## config.mk

```make
export PLATFORM = ihp-sg13g2
export DESIGN_NAME = priority_encoder_rr
export DESIGN_NICKNAME = d
export VERILOG_FILES = /design/src/rtl/priority_encoder_rr.sv
export SDC_FILE = /design/constraint.sdc
export NUM_CORES = 1
export LEC_CHECK = 0
export ABC_AREA = 1
export BUFFER_PORTS_ARGS = -buffer_cell sg13g2_buf_4
export CORE_MARGIN = 25
export CORE_UTILIZATION = 45
export CTS_BUF_LIST = sg13g2_buf_8
export CTS_CLUSTER_DIAMETER = 30
export DETAILED_ROUTE_END_ITERATION = 6
export PLACE_DENSITY = 0.67
export SLEW_MARGIN = 20
export SYNTH_ARGS = -nofsm -noshare
export SYNTH_HDL_FRONTEND = slang
export SYNTH_SLANG_ARGS = --single-unit
```

## constraint.sdc

```tcl
create_clock -name clk -period 2.95 [get_ports clk]
set_input_delay 0.295 -clock clk [delete_from_list [all_inputs] [get_ports clk]]
set_output_delay 0.295 -clock clk [all_outputs]
set_load 0.005 [all_outputs]
```

## src/rtl/priority_encoder_rr.sv

```systemverilog
// Registered N-input priority encoder with fixed or round-robin priority and
// a one-deep valid/ready result register.
module priority_encoder_rr #(
  parameter int N     = 8,
  parameter int IDX_W = $clog2(N)
) (
  input  logic             clk,
  input  logic             rst_n,
  input  logic             rr_en,
  input  logic             in_valid,
  output logic             in_ready,
  input  logic [N-1:0]     in_req,
  output logic             out_valid,
  input  logic             out_ready,
  output logic [IDX_W-1:0] out_idx,
  output logic [N-1:0]     out_onehot,
  output logic             out_none
);

  // Handshake: a transfer happens on a rising edge where valid && ready.
  // in_ready is high whenever the result register is empty or being drained
  // in the same cycle; no skid storage, so in_ready depends on out_ready.
  logic             accept;
  logic [IDX_W-1:0] ptr;
  logic [IDX_W-1:0] start;
  logic [IDX_W-1:0] win_idx;
  logic [N-1:0]     win_oh;
  logic             any_req;

  assign in_ready = !out_valid || out_ready;
  assign accept   = in_valid && in_ready;

  // Each request gets a rank = distance below the start pointer, wrapping at
  // N (not 2^IDX_W); rank 0 is searched first, lowest ranked request wins.
  always_comb begin
    int best;
    int rank;
    best    = N;
    rank    = 0;
    start   = rr_en ? ptr : '0;
    win_idx = '0;
    win_oh  = '0;
    any_req = 1'b0;
    for (int j = 0; j < N; j++) begin
      rank = int'(start) + N - 1 - j;
      if (rank >= N) rank = rank - N;
      if (in_req[j] && (rank < best)) begin
        best       = rank;
        win_idx    = IDX_W'(j);
        win_oh     = '0;
        win_oh[j]  = 1'b1;
        any_req    = 1'b1;
      end
    end
  end

  always_ff @(posedge clk or negedge rst_n) begin
    if (!rst_n) begin
      out_valid  <= 1'b0;
      out_idx    <= '0;
      out_onehot <= '0;
      out_none   <= 1'b0;
      ptr        <= '0;
    end else if (accept) begin
      out_valid  <= 1'b1;
      out_idx    <= win_idx;
      out_onehot <= win_oh;
      out_none   <= !any_req;
      // ptr follows every real grant in both modes so a mode switch stays fair
      if (any_req) ptr <= win_idx;
    end else if (out_ready) begin
      out_valid <= 1'b0;
    end
  end

endmodule

```

### Word-level counts from Yosys, hierarchy flattened

Index checks and enable logic that the tools add are counted.
W data, S select, Z words.

* latch bits: 0
* flip-flop bits (word level): 16
* input port bits: 13
* memory bits (read-only): 0
* RAM bits: 0
* logic and storage cells: 93
* memories kept: 0

* shifts and indexed selects: 0
* add/sub/neg operators: 17
* eq/ne operators: 0
* bitwise gates (word level): 0
* $mul: 0
* reduce and logical (&&, ||, !) cells: 14
* $lt $le $gt $ge: 16
* div/mod/pow operators: 0
* mux-type cells: 41

Operators by type and width (count)
* $mux W32: 15
* $lt A32 B32 Y1: 7
* $ge A32 B5 Y1 const B: 6
* $sub A32 B5 Y32 const B: 6
* $mux W8: 7
* $lt A32 B5 Y1 const B: 1
* $sub A6 B4 Y7 const B: 4
* $mux W3: 7
* $sub A6 B3 Y7 const B: 2
* $mux W1: 12
* $logic_and A1 B1 Y1: 9
* $sub A7 B5 Y8 const B: 1
* $ge A7 B5 Y1 const B: 1
* $sub A6 B2 Y7 const B: 1
* $sub A6 B5 Y7 const B: 1
* $ge A6 B5 Y1 const B: 1
* $sub A5 B1 Y6 const B: 1
* $add A3 B4 Y5 const B: 1
* $logic_not A1 Y1: 2
* $reduce_and A2 Y1: 1
* $reduce_bool A2 Y1: 1
* $logic_or A1 B1 Y1: 1

### Longest topological paths before layout

Gate-level depths: netlist (run 1).

* depth in word-level cells: 30
* mapped depth: 37

### Worst setup path before layout (run 1)

OpenSTA, ideal clock, no wires.

* path type: input-to-reg
* start point: input port rr_en
* end point: register out_idx[1]
* setup slack: 0.418 ns
* path buffers: 1
* stages: 37
* library setup time: 0.124 ns
* arrival: 2.409 ns
* cell sequence: nand2_2 > buf_8 > nor2_1 > inv_1 > nand3_1 > nand3_1 > and2_1 > o21ai_1 > nand2_2 > o21ai_1 > nand2_2 > nand2_2 > nand2_2 > inv_4 > nand2_2 > nand2_2 > nand2_1 > nand2_1 > nand2_2 > nand2_2 > nand2_2 > nand2_2 > nor2b_1 > nor2_1 > nand2_1 > nand2_2 > nand2_2 > nand2_1 > nand2_2 > nor2b_2 > nor2_1 > nand2_1 > nand2_2 > a21oi_2 > nand2_2 > nand2_2 > o21ai_1

* longest elaborated chain between the ends: 29
* elaborated cells on any way between the ends: 63
* those cells by class: 17 x add/sub; 16 x order compare; 22 x mux; 8 x reduce/logical

Ends and longest elaborated chain
* start: declaration: RTL line 9 `input logic rr_en,`
* $mux W3 *: RTL line 40 `start = rr_en ? ptr : '0;`
* $add A3 B4 Y5 *: RTL line 45 `rank = int'(start) + N - 1 - j;`
* $sub A5 B1 Y6 *: RTL line 45
* $sub A6 B5 Y7 / $ge A6 B5 Y1 (equally long branches): RTL line 46 `if (rank >= N) rank = rank - N;`
* $mux W32: RTL line 46
* $lt A32 B5 Y1: RTL line 47 `if (in_req[j] && (rank < best)) begin`
* $logic_and A1 B1 Y1: RTL line 47
* $mux W32: RTL line 47
* [... 13 more ...]
* $logic_and A1 B1 Y1: RTL line 47
* $mux W32: RTL line 47
* $lt A32 B32 Y1: RTL line 47
* $logic_and A1 B1 Y1: RTL line 47
* $mux W32: RTL line 47
* $lt A32 B32 Y1: RTL line 47
* $logic_and A1 B1 Y1: RTL line 47
* $mux W3 *: RTL line 47
* end signal: assignment: RTL line 66 `out_idx <= win_idx;`
* end: declaration: RTL line 15 `output logic [IDX_W-1:0] out_idx,`

Mark *: on every way between the ends. The rest lies on a longest branch, timed or not.
A chain may end at the register's enable or synchronous reset.

### Worst setup path after layout (run 1)

* start point: input port rr_en
* end point: register out_onehot[3]

* longest elaborated chain between the ends: 29
* elaborated cells on any way between the ends: 63
* those cells by class: 17 x add/sub; 16 x order compare; 22 x mux; 8 x reduce/logical

Ends and longest elaborated chain
* $mux W3 *: RTL line 40
* $add A3 B4 Y5 *: RTL line 45
* $sub A5 B1 Y6 *: RTL line 45
* $sub A6 B5 Y7 / $ge A6 B5 Y1 (equally long branches): RTL line 46
* $mux W32: RTL line 46
* $lt A32 B5 Y1: RTL line 47
* $logic_and A1 B1 Y1: RTL line 47
* $mux W32: RTL line 47
* [... 13 more ...]
* $logic_and A1 B1 Y1: RTL line 47
* $mux W32: RTL line 47
* $lt A32 B32 Y1: RTL line 47
* $logic_and A1 B1 Y1: RTL line 47
* $mux W32: RTL line 47
* $lt A32 B32 Y1: RTL line 47
* $logic_and A1 B1 Y1: RTL line 47
* $mux W8 *: RTL line 47
* end signal: assignment: RTL line 67 `out_onehot <= win_oh;`
* end: declaration: RTL line 16 `output logic [N-1:0] out_onehot,`

Marks and branches as above.

==> results of run 1 <==
## logic make-up after synthesis
logic type / count (synthesis) / share of synthesized area
DFF: 16 / 0.3359
muxes: 1 / 0.007776
buffers and inverters: 35 / 0.09254
AOI/OAI and AO/OA: 33 / 0.1361
and+or+nand+nor: 113 / 0.4277
## layer usage
layer   global-route usage  wire (microns)
Metal5                   0               0
Metal2              0.1054            2695
Metal3             0.07734            2163
Metal4                   0             108
## critical path, delay by kind of cell
| family | cells | cell delay (ps) |
|---|---|---|
| buffers and inverters | 2 | 140 |
| AND/OR/NAND/NOR | 25 | 1820 |
| AO/OA/AOI/OAI | 7 | 580 |
## timing repair
item                       4_1_cts  5_1_grt
setup endpoints to repair        0       14
gates resized for setup          0       21
setup buffers                    0       12
## flip-flops by register name, indices dropped and copies added (netlist names)
signal and count:
out_idx 3, out_valid 1, out_none 1, ptr 3
out_onehot 8
## cell usage after synthesis, types with 2 or more instances
cell	n
dfrbpq_1	16
a21oi_1	12
nor3_1	2
a21oi_2	2
o21ai_1	16
nand3_1	19
nor2_1	16
inv_1	32
nand2_1	38
nor2b_1	2
a22oi_1	2
nand2_2	23
nand2b_1	4
nand3b_1	2
## power groups by stage
stage	clock (mW)	sequential (mW)	combinational (mW)
2_1_floorplan	0	0.430	0.417
5_1_grt	0.193	0.447	0.736
3_5_place_dp	0	0.438	0.591
6_report	0.180	0.439	0.663
4_1_cts	0.184	0.435	0.596
3_3_place_gp	0	0.434	0.577
## cell type report
| cell class | instances | area, sq um | share of cell area |
|---|---|---|---|
| timing repair buffer | 47 | 580.6 | 0.1900 |
| sequential | 16 | 787.5 | 0.2577 |
| clock buffer | 5 | 117.9 | 0.03860 |
| multi-input combinational | 147 | 1384 | 0.4531 |
| inverter | 33 | 185.1 | 0.06057 |
## path summary, 6_finish.rpt
path | endpoint | cells after the start
hold / removal | out_onehot[7] | 2
setup reg to reg | out_onehot[3] | 33
setup / recovery | out_onehot[3] | 34
max in group asynchronous | out_onehot[7] | 2
hold reg to reg | out_onehot[7] | 2
min in group asynchronous | out_idx[1] | 1
## metrics by stage
step / hold WS [ps] / cell area (sq um) / util / std cells / power [mW]
final: 293.3 / 3055 / 0.6279 / 248 / 1.283
after global routing: 314.1 / 3055 / 0.6279 / 248 / 1.376
after CTS: 297.2 / 2863 / 0.5884 / 236 / 1.215
after detailed placement: 287.4 / 2745 / 0.5641 / 231 / 1.029
after floorplan: 274.2 / 2333 / - / 198 / 0.8468
after global placement: 280.2 / 2745 / 0.5641 / 231 / 1.011
==> impl_metrics.csv, run 1 <==
group,metric,value,unit
status,outcome,"complete, no violations",
layout,num_antenna_cells,0,
layout,layout_common_cells,"inv_1 (32), nand2_1 (31), nand2_2 (30)",
detailed_routing,routed_wl,4.968,mm
place,dp.final_hpwl,3.984,mm
hold_path,hold_class,"flip-flop to flip-flop",
synth,yosysWarnings,1,
pwr,clkPwrFrac,0.140,
floorplanning,die_h,122.0,microns
critical_path,r2r_start,"ptr[0]",
flow_run,drv_cap,0,
pwr,p_switching,0.4724,mW
critical_path,crit_start,"rr_en",
sta,finalHoldViolations,0,
critical_path,worst_ep_arrival_time,2830,ps
clocking,cts_tree,"done",
pwr,power.leakage,133.3,nW
detailed_routing,drt_first_pass_iters,4,
layout,layout.nets,263,
sta,final.period_utilization,0.9561,
pwr,switching_share,0.3683,
floorplanning,initial_core_util,0.4795,
sta,layout_setup_ws,129.4,ps
synth,synth_cell_type_count,26,
pwr,pwr-share-seq,0.343,
pwr,ir_worst_vdd,2738,uV
global_route,grt_usage,0.04491,
sta,setup_viol,0,
synth,syn-num-nets,211,
synth,avgSynthCellArea,11.78,sq um
clocking,clk_pin_slew,20,ps
floorplanning,n_tap_cell,0,
clocking,clk_latency,140,ps
clocking,cts_buffers,5,
place,gp_congestion,0.4753,
detailed_routing,wl_per_cell,20.03,microns
global_route,grt_max_degree,9,
synth,ys.flop_type,"dfrbpq_1",
detailed_routing,antenna_left,0,
detailed_routing,drc_errors,0,
detailed_routing,via_per_inst,5.573,
critical_path,start_kind,"primary input",
layout,drive_above_1_share,0.3145,
pwr,power_density,419.8,nW/um^2
global_route,grt_pass1_wl,7.416,mm
synth,syn_area,2333,sq um
floorplanning,rows,18,
floorplanning,ioPinCount,27,
synth,syn_inst,198,
critical_path,worst_setup_path_end_kind,"flip-flop",
layout,final_common_cell,"inv_1",
synth,synth_top_area_frac,0.3359,
detailed_routing,vias,1382,
layout,syn_to_final_growth,30.95,%
sta,max_freq,0.3545,GHz
synth,ys_seq_area_frac,0.3359,
detailed_routing,first_iter_violations,89,
sta,drv_slew,0,
sta,slew_headroom,0.9087,
place,portBuffers,26,
layout,final.fill_count,269,
sta,worstMarginPinSlew,228.9,ps
floorplanning,die_w,122.0,microns
floorplanning,fp.coreArea,4866,sq um
clocking,cts_root_buffer,"buf_8",
global_route,grt_pass1_vias,1299,
critical_path,slowest_delay,140,ps
clocking,h-tree-depth,2,
global_route,grt_overflow,0,
pwr,pwr-share-comb,0.517,
floorplanning,die_area,14890,sq um
critical_path,regToRegSetupSlack,140,ps
clocking,clock_path_buffers,2,
critical_path,crit_required,2960,ps
synth,yosys-top-cells-area,"dfrbpq_1 (34%), nand2_1 (12%), nand2_2 (11%)",
critical_path,crit_type,"primary input to flip-flop",
sta,finClkSkew,0.8839,ps
synth,ys_ff_latch,16,
sta,finalCriticalPeriod,2821,ps
critical_path,crit_slowest_cell,"nand3_1",
sta,fin_setup_tns,0,ps
sta,drv_fanout,0,
place,dp_slack,-43.71,ps
clocking,cts.sinks,16,
hold_path,min_from,"out_onehot[7]",
critical_path,path_common_cell,"nand2_2",
critical_path,timing.critical_path.fanout_max,6,
synth,synth_area_leader_cell,"dfrbpq_1",
global_route,antenna_found_initial,0,
clocking,postCtsHoldBufs,0,
pwr,intPower,0.8101,mW
(Power assumes the default switching activity.)
==> run 2: changes to the inputs <==
Settings changed: CORE_MARGIN 25 to unset.
Clock period 2.95 ns to 3.2 ns, I/O delays scaled along.
==> run 2 against run 1 <==
Clock power decreased by 7%. Utilization down 3.6 points. Hold slack got worse by 1.0 ps. First-iteration DRC count is 62% lower. Register-to-register slack improved by 270 ps. Sequential share of layout area rose by 1.4 points. Combinational power down 17%. Design area decreased by 5.8%. Cell count shrank 4.4%. Critical path depth decreased by 2. Highest routed layer unchanged.
==> impl_metrics.csv, run 2 (synthesis gave the netlist of run 1 again) <==
group,metric,value,unit
global_route,grt_usage,0.05832,
critical_path,r2r_start,"ptr[2]",
status,outcome,"complete, no violations",
floorplanning,die_w,107.0,microns
pwr,finalPower,1.119,mW
detailed_routing,antenna_left,0,
detailed_routing,wl_per_cell,18.84,microns
floorplanning,die_area,11450,sq um
clocking,clk_pin_slew,20,ps
sta,drv_fanout,0,
critical_path,r2r_end,"out_onehot[4]",
layout,drive_above_1_share,0.2658,
global_route,grt_pass1_wl,7.444,mm
place,gp_congestion,0.4816,
layout,syn_to_final_growth,23.41,%
layout,reg_top3,"out_onehot: 8 flops, out_idx: 3 flops, ptr: 3 flops",
hold_path,min_path_cells,2,
detailed_routing,first_iter_violations,34,
sta,slew_headroom,0.9118,
clocking,cts_tree,"done",
critical_path,r2r_cells,31,
critical_path,worst_ep_arrival_time,2830,ps
critical_path,crit_required,3210,ps
layout,final.fill_count,286,
pwr,power_density,388.7,nW/um^2
critical_path,path_common_cell,"nand2_2",
critical_path,path_buf_inv,1,
critical_path,crit_slowest_cell,"a21oi_2",
critical_path,crit_type,"primary input to flip-flop",
sta,worstMarginPinSlew,221.2,ps
layout,largest_reg_flops,8,
flow_run,drv_cap,0,
sta,finClkSkew,0.6783,ps
detailed_routing,via_per_inst,5.430,
clocking,clock_path_buffers,2,
floorplanning,initial_core_util,0.4795,
layout,final_common_cell,"nand2_1",
layout,regMostFlops,"out_onehot",
floorplanning,ioPinCount,27,
sta,rsz0062_at_grt,"false",
pwr,ir_worst_vdd,3010,uV
floorplanning,rows,18,
floorplanning,fp.coreArea,4866,sq um
place,portBuffers,26,
clocking,cts_root_buffer,"buf_8",
sta,finalCriticalPeriod,2820,ps
clocking,cts.sinks,16,
critical_path,slowest_delay,140,ps
detailed_routing,vias,1287,
critical_path,cpLargestDelayFamily,"simple AND/OR/NAND/NOR gates",
sta,drv_slew,0,
sta,max_freq,0.3546,GHz
pwr,power.leakage,139.2,nW
place,dp.final_hpwl,3.801,mm
hold_path,min_from,"out_onehot[7]",
critical_path,regToRegSetupSlack,410,ps
hold_path,hold_end,"out_onehot[7]",
critical_path,worst_setup_path_end_kind,"flip-flop",
floorplanning,die_h,107.0,microns
global_route,antenna_found_initial,0,
sta,finalHoldViolations,0,
detailed_routing,drt_first_pass_iters,4,
critical_path,timing.critical_path.fanout_max,6,
sta,fin_setup_tns,0,ps
global_route,grt_max_degree,9,
layout,layout.nets,252,
clocking,h-tree-depth,2,
clocking,postCtsHoldBufs,0,
global_route,grt_pass1_vias,1334,
sta,final.period_utilization,0.8813,
clocking,cts_buffers,5,
sta,setup_viol,0,
critical_path,start_kind,"primary input",
floorplanning,n_tap_cell,0,
global_route,grt_overflow,0,
layout,layout_common_cells,"nand2_1 (37), inv_1 (32), buf_4 (26)",
layout,num_antenna_cells,0,
detailed_routing,routed_wl,4.465,mm
clocking,clk_latency,140,ps
hold_path,hold_class,"flip-flop to flip-flop",
detailed_routing,drc_errors,0,
==> run 2: metal layers <==
metal,part of all wire,routed length [microns],GRT usage,vias up
Metal1,-,-,-,726
Metal2,0.54,2410,0.1392,547
Metal3,0.45,2016,0.09873,14
Metal4,0.0085,38,0,0
Metal5,0,0,0,-
==> run 2: worst min-delay path, stage by stage, from the launching register on <==
cell      delay, ps
dfrbpq_1        170
inv_1            30
a21oi_1          50
==> run 2: how the worst max path moves through the flow <==
| stage | startpoint | depth (start not counted) | end |
|---|---|---|---|
| final | rr_en | 32 | out_onehot[4] |
| after global placement | rr_en | 36 | ptr[1] |
| after CTS | rr_en | 33 | ptr[2] |
| after global routing | rr_en | 35 | ptr[2] |
| after detailed placement | rr_en | 33 | ptr[2] |
| after floorplan | rr_en | 37 | out_idx[1] |
==> run 2: layout make-up <==
class	count	area, sq um	area share
timing repair buffer	36	450.0	0.1563
clock buffer	5	117.9	0.04096
inverter	33	185.1	0.06427
multi-input combinational	147	1343	0.4663
sequential	16	783.8	0.2722
==> run 2: where the power goes <==
part,internal [mW],switching (mW)
Sequential,0.369,0.0313
Combinational,0.228,0.324
Clock,0.115,0.0522
Total,0.711,0.408
==> run 2: metrics by stage <==
| step | std cells | hold WS, ps | utilization | area [sq um] | worst slack [ps] |
|---|---|---|---|---|---|
| 2_1_floorplan | 198 | 274.2 | - | 2333 | 642.6 |
| 3_3_place_gp | 228 | 280.4 | 0.5597 | 2723 | 174.2 |
| 3_5_place_dp | 228 | 289.1 | 0.5597 | 2723 | 131.0 |
| 4_1_cts | 233 | 297.2 | 0.5839 | 2841 | 259.0 |
| 5_1_grt | 237 | 319.6 | 0.5917 | 2879 | 11.99 |
| 6_report | 237 | 292.3 | 0.5917 | 2879 | 380.0 |
==> run 2: repair_timing <==
action,in CTS,in global routing
endpoints found under the setup margin,0,12
resized for setup,0,2
setup buffers,0,4
==> run 3: changes to the inputs <==
--- a/config.mk
+++ b/config.mk
@@ -8,3 +8,2 @@
 export ABC_AREA = 1
-export BUFFER_PORTS_ARGS = -buffer_cell sg13g2_buf_4
 export CORE_UTILIZATION = 45
@@ -13,3 +12,4 @@
 export DETAILED_ROUTE_END_ITERATION = 6
-export PLACE_DENSITY = 0.67
+export DONT_BUFFER_PORTS = 1
+export PLACE_DENSITY = 0.61
 export SLEW_MARGIN = 20
--- a/constraint.sdc
+++ b/constraint.sdc
@@ -3,2 +3,2 @@
 set_output_delay 0.32 -clock clk [all_outputs]
-set_load 0.005 [all_outputs]
+set_load 0.1 [all_outputs]
==> run 3 against run 2 <==
Maximum frequency shrank 0.74%. Clock power is essentially flat. Cell count shrank 12%. Worst setup slack lost 21 ps. Non-clock buffer count shrank 29. Utilization shrank 8.4 points. Sequential power grew 47%. Design area shrank 14%. Hold slack lost 12 ps. Routed wire length shrank 3.8%.
==> impl_metrics.csv, run 3 (synthesis gave the netlist of run 1 again) <==
group,metric,value,unit
global_route,grt_overflow,0,
floorplanning,die_w,107.0,microns
clocking,clock_path_buffers,2,
global_route,grt_max_degree,17,
layout,drive_above_1_share,0.1731,
global_route,grt_usage,0.05451,
clocking,cts_tree,"done",
pwr,ir_worst_vdd,2229,uV
detailed_routing,drt_first_pass_iters,4,
pwr,p_switching,0.5712,mW
floorplanning,initial_core_util,0.4795,
sta,hold_ws,280.1,ps
layout,layout.nets,223,
layout,num_antenna_cells,0,
sta,finalHoldViolations,0,
layout,regMostFlops,"out_onehot",
critical_path,timing.critical_path.fanout_max,8,
detailed_routing,routed_wl,4.297,mm
sta,worstMarginPinSlew,469.7,ps
layout,syn_to_final_growth,5.988,%
layout,reg_top3,"out_onehot: 8 flops, out_idx: 3 flops, ptr: 3 flops",
detailed_routing,first_iter_violations,51,
clocking,cts_root_buffer,"buf_8",
floorplanning,die_area,11450,sq um
detailed_routing,wl_metal3,1.950,mm
detailed_routing,wl_metal2,2.272,mm
detailed_routing,wl_per_cell,20.66,microns
sta,finClkSkew,1.529,ps
pwr,power.leakage,157.0,nW
global_route,grt_pass1_vias,1167,
clocking,h-tree-depth,2,
sta,drv_slew,0,
detailed_routing,antenna_left,0,
sta,slew_headroom,0.8127,
pwr,switching_share,0.4660,
global_route,grt_pass1_wl,6.854,mm
critical_path,r2r_cells,36,
detailed_routing,wl_metal4,75,microns
status,outcome,"complete, no violations",
clocking,postCtsHoldBufs,0,
pwr,pwr-share-comb,0.384,
clocking,clk_latency,140,ps
place,dp.final_hpwl,3.579,mm
pwr,pwr-share-seq,0.480,
critical_path,crit_slowest_cell,"dfrbpq_1",
floorplanning,rows,18,
place,portBuffers,0,
critical_path,crit_required,3210,ps
layout,final_common_cell,"nand2_1",
detailed_routing,vias,1214,
sta,fin_setup_tns,0,ps
layout,final_area,2473,sq um
critical_path,worst_setup_path_end_kind,"flip-flop",
flow_run,drv_cap,0,
hold_path,hold_class,"primary input to asynchronous set/reset pin",
pwr,power_density,495.6,nW/um^2
sta,finalCriticalPeriod,2841,ps
place,place_area,2339,sq um
layout,largest_reg_flops,8,
place,gp_congestion,0.4612,
pwr,intPower,0.6543,mW
critical_path,start_kind,"flip-flop",
critical_path,crit_type,"flip-flop to flip-flop",
floorplanning,fp.coreArea,4866,sq um
sta,drv_fanout,0,
layout,layout_common_cells,"nand2_1 (38), inv_1 (32), nand2_2 (23)",
detailed_routing,via_per_inst,5.837,
detailed_routing,drc_errors,0,
critical_path,path_common_cell,"nand2_2",
global_route,antenna_found_initial,0,
pwr,clkPwrFrac,0.136,
clocking,clk_pin_slew,20,ps
clocking,cts_buffers,5,
sta,final.period_utilization,0.8878,
sta,setup_viol,0,
floorplanning,ioPinCount,27,
critical_path,slowest_delay,190,ps
clocking,cts.sinks,16,
sta,max_freq,0.3520,GHz
floorplanning,die_h,107.0,microns
critical_path,worst_ep_arrival_time,2850,ps
floorplanning,n_tap_cell,0,
sta,rsz0062_at_grt,"false",
run 3: stage by stage:
step	utilization	power [mW]	std cells	worst slack, ps
CTS	0.5048	1.224	206	238.0
global route	0.5082	1.308	208	38.50
finish	0.5082	1.226	208	359.1
floorplan	-	0.9672	198	641.4
global placement	0.4806	1.041	201	271.2
detailed placement	0.4806	1.054	201	163.8
run 3: area by class of cell:
cell class	count	area (sq um)
clock buffers	5	117.9
fillers	315	2393
inverters	33	185.1
multi-input cells	147	1334
flip-flops and latches	16	783.8
repair buffers	7	52.62
run 3: worst max-delay path, delay by kind of cell, from the launching register on:
kind	cells	cell delay, ps
DFF	1	190
and+or+nand+nor	30	2010
AOI/OAI and AO/OA	4	320
buffers and inverters	2	190
run 3: power by group through the flow:
| stage | sequential (mW) | combinational (mW) | clock, mW |
|---|---|---|---|
| after global placement | 0.592 | 0.449 | 0 |
| after floorplan | 0.578 | 0.389 | 0 |
| after global routing | 0.598 | 0.531 | 0.179 |
| after detailed placement | 0.594 | 0.460 | 0 |
| final | 0.589 | 0.470 | 0.167 |
| after CTS | 0.593 | 0.461 | 0.170 |
run 3: timing repair:
| action | 4_1_cts | 5_1_grt |
|---|---|---|
| setup buffers | 0 | 2 |
| resized for setup | 0 | 1 |
| endpoints found under the setup margin | 0 | 11 |
run 3: worst paths after layout:
kind,startpoint,endpoint,slack [ps]
worst max-delay path,ptr[0],out_onehot[1],360
worst min-delay path,rst_n,out_valid,280
worst max register to register,ptr[0],out_onehot[1],360
worst min register to register,ptr[0],ptr[0],310
max in group asynchronous,rst_n,out_onehot[6],2900
min in group clk,ptr[0],ptr[0],310
run 3: layer usage:
layer,up-vias,share of wire,global-route usage
Metal1,663,-,-
Metal2,533,0.53,0.1293
Metal5,-,0,0
Metal4,0,0.017,0
Metal3,18,0.45,0.09286
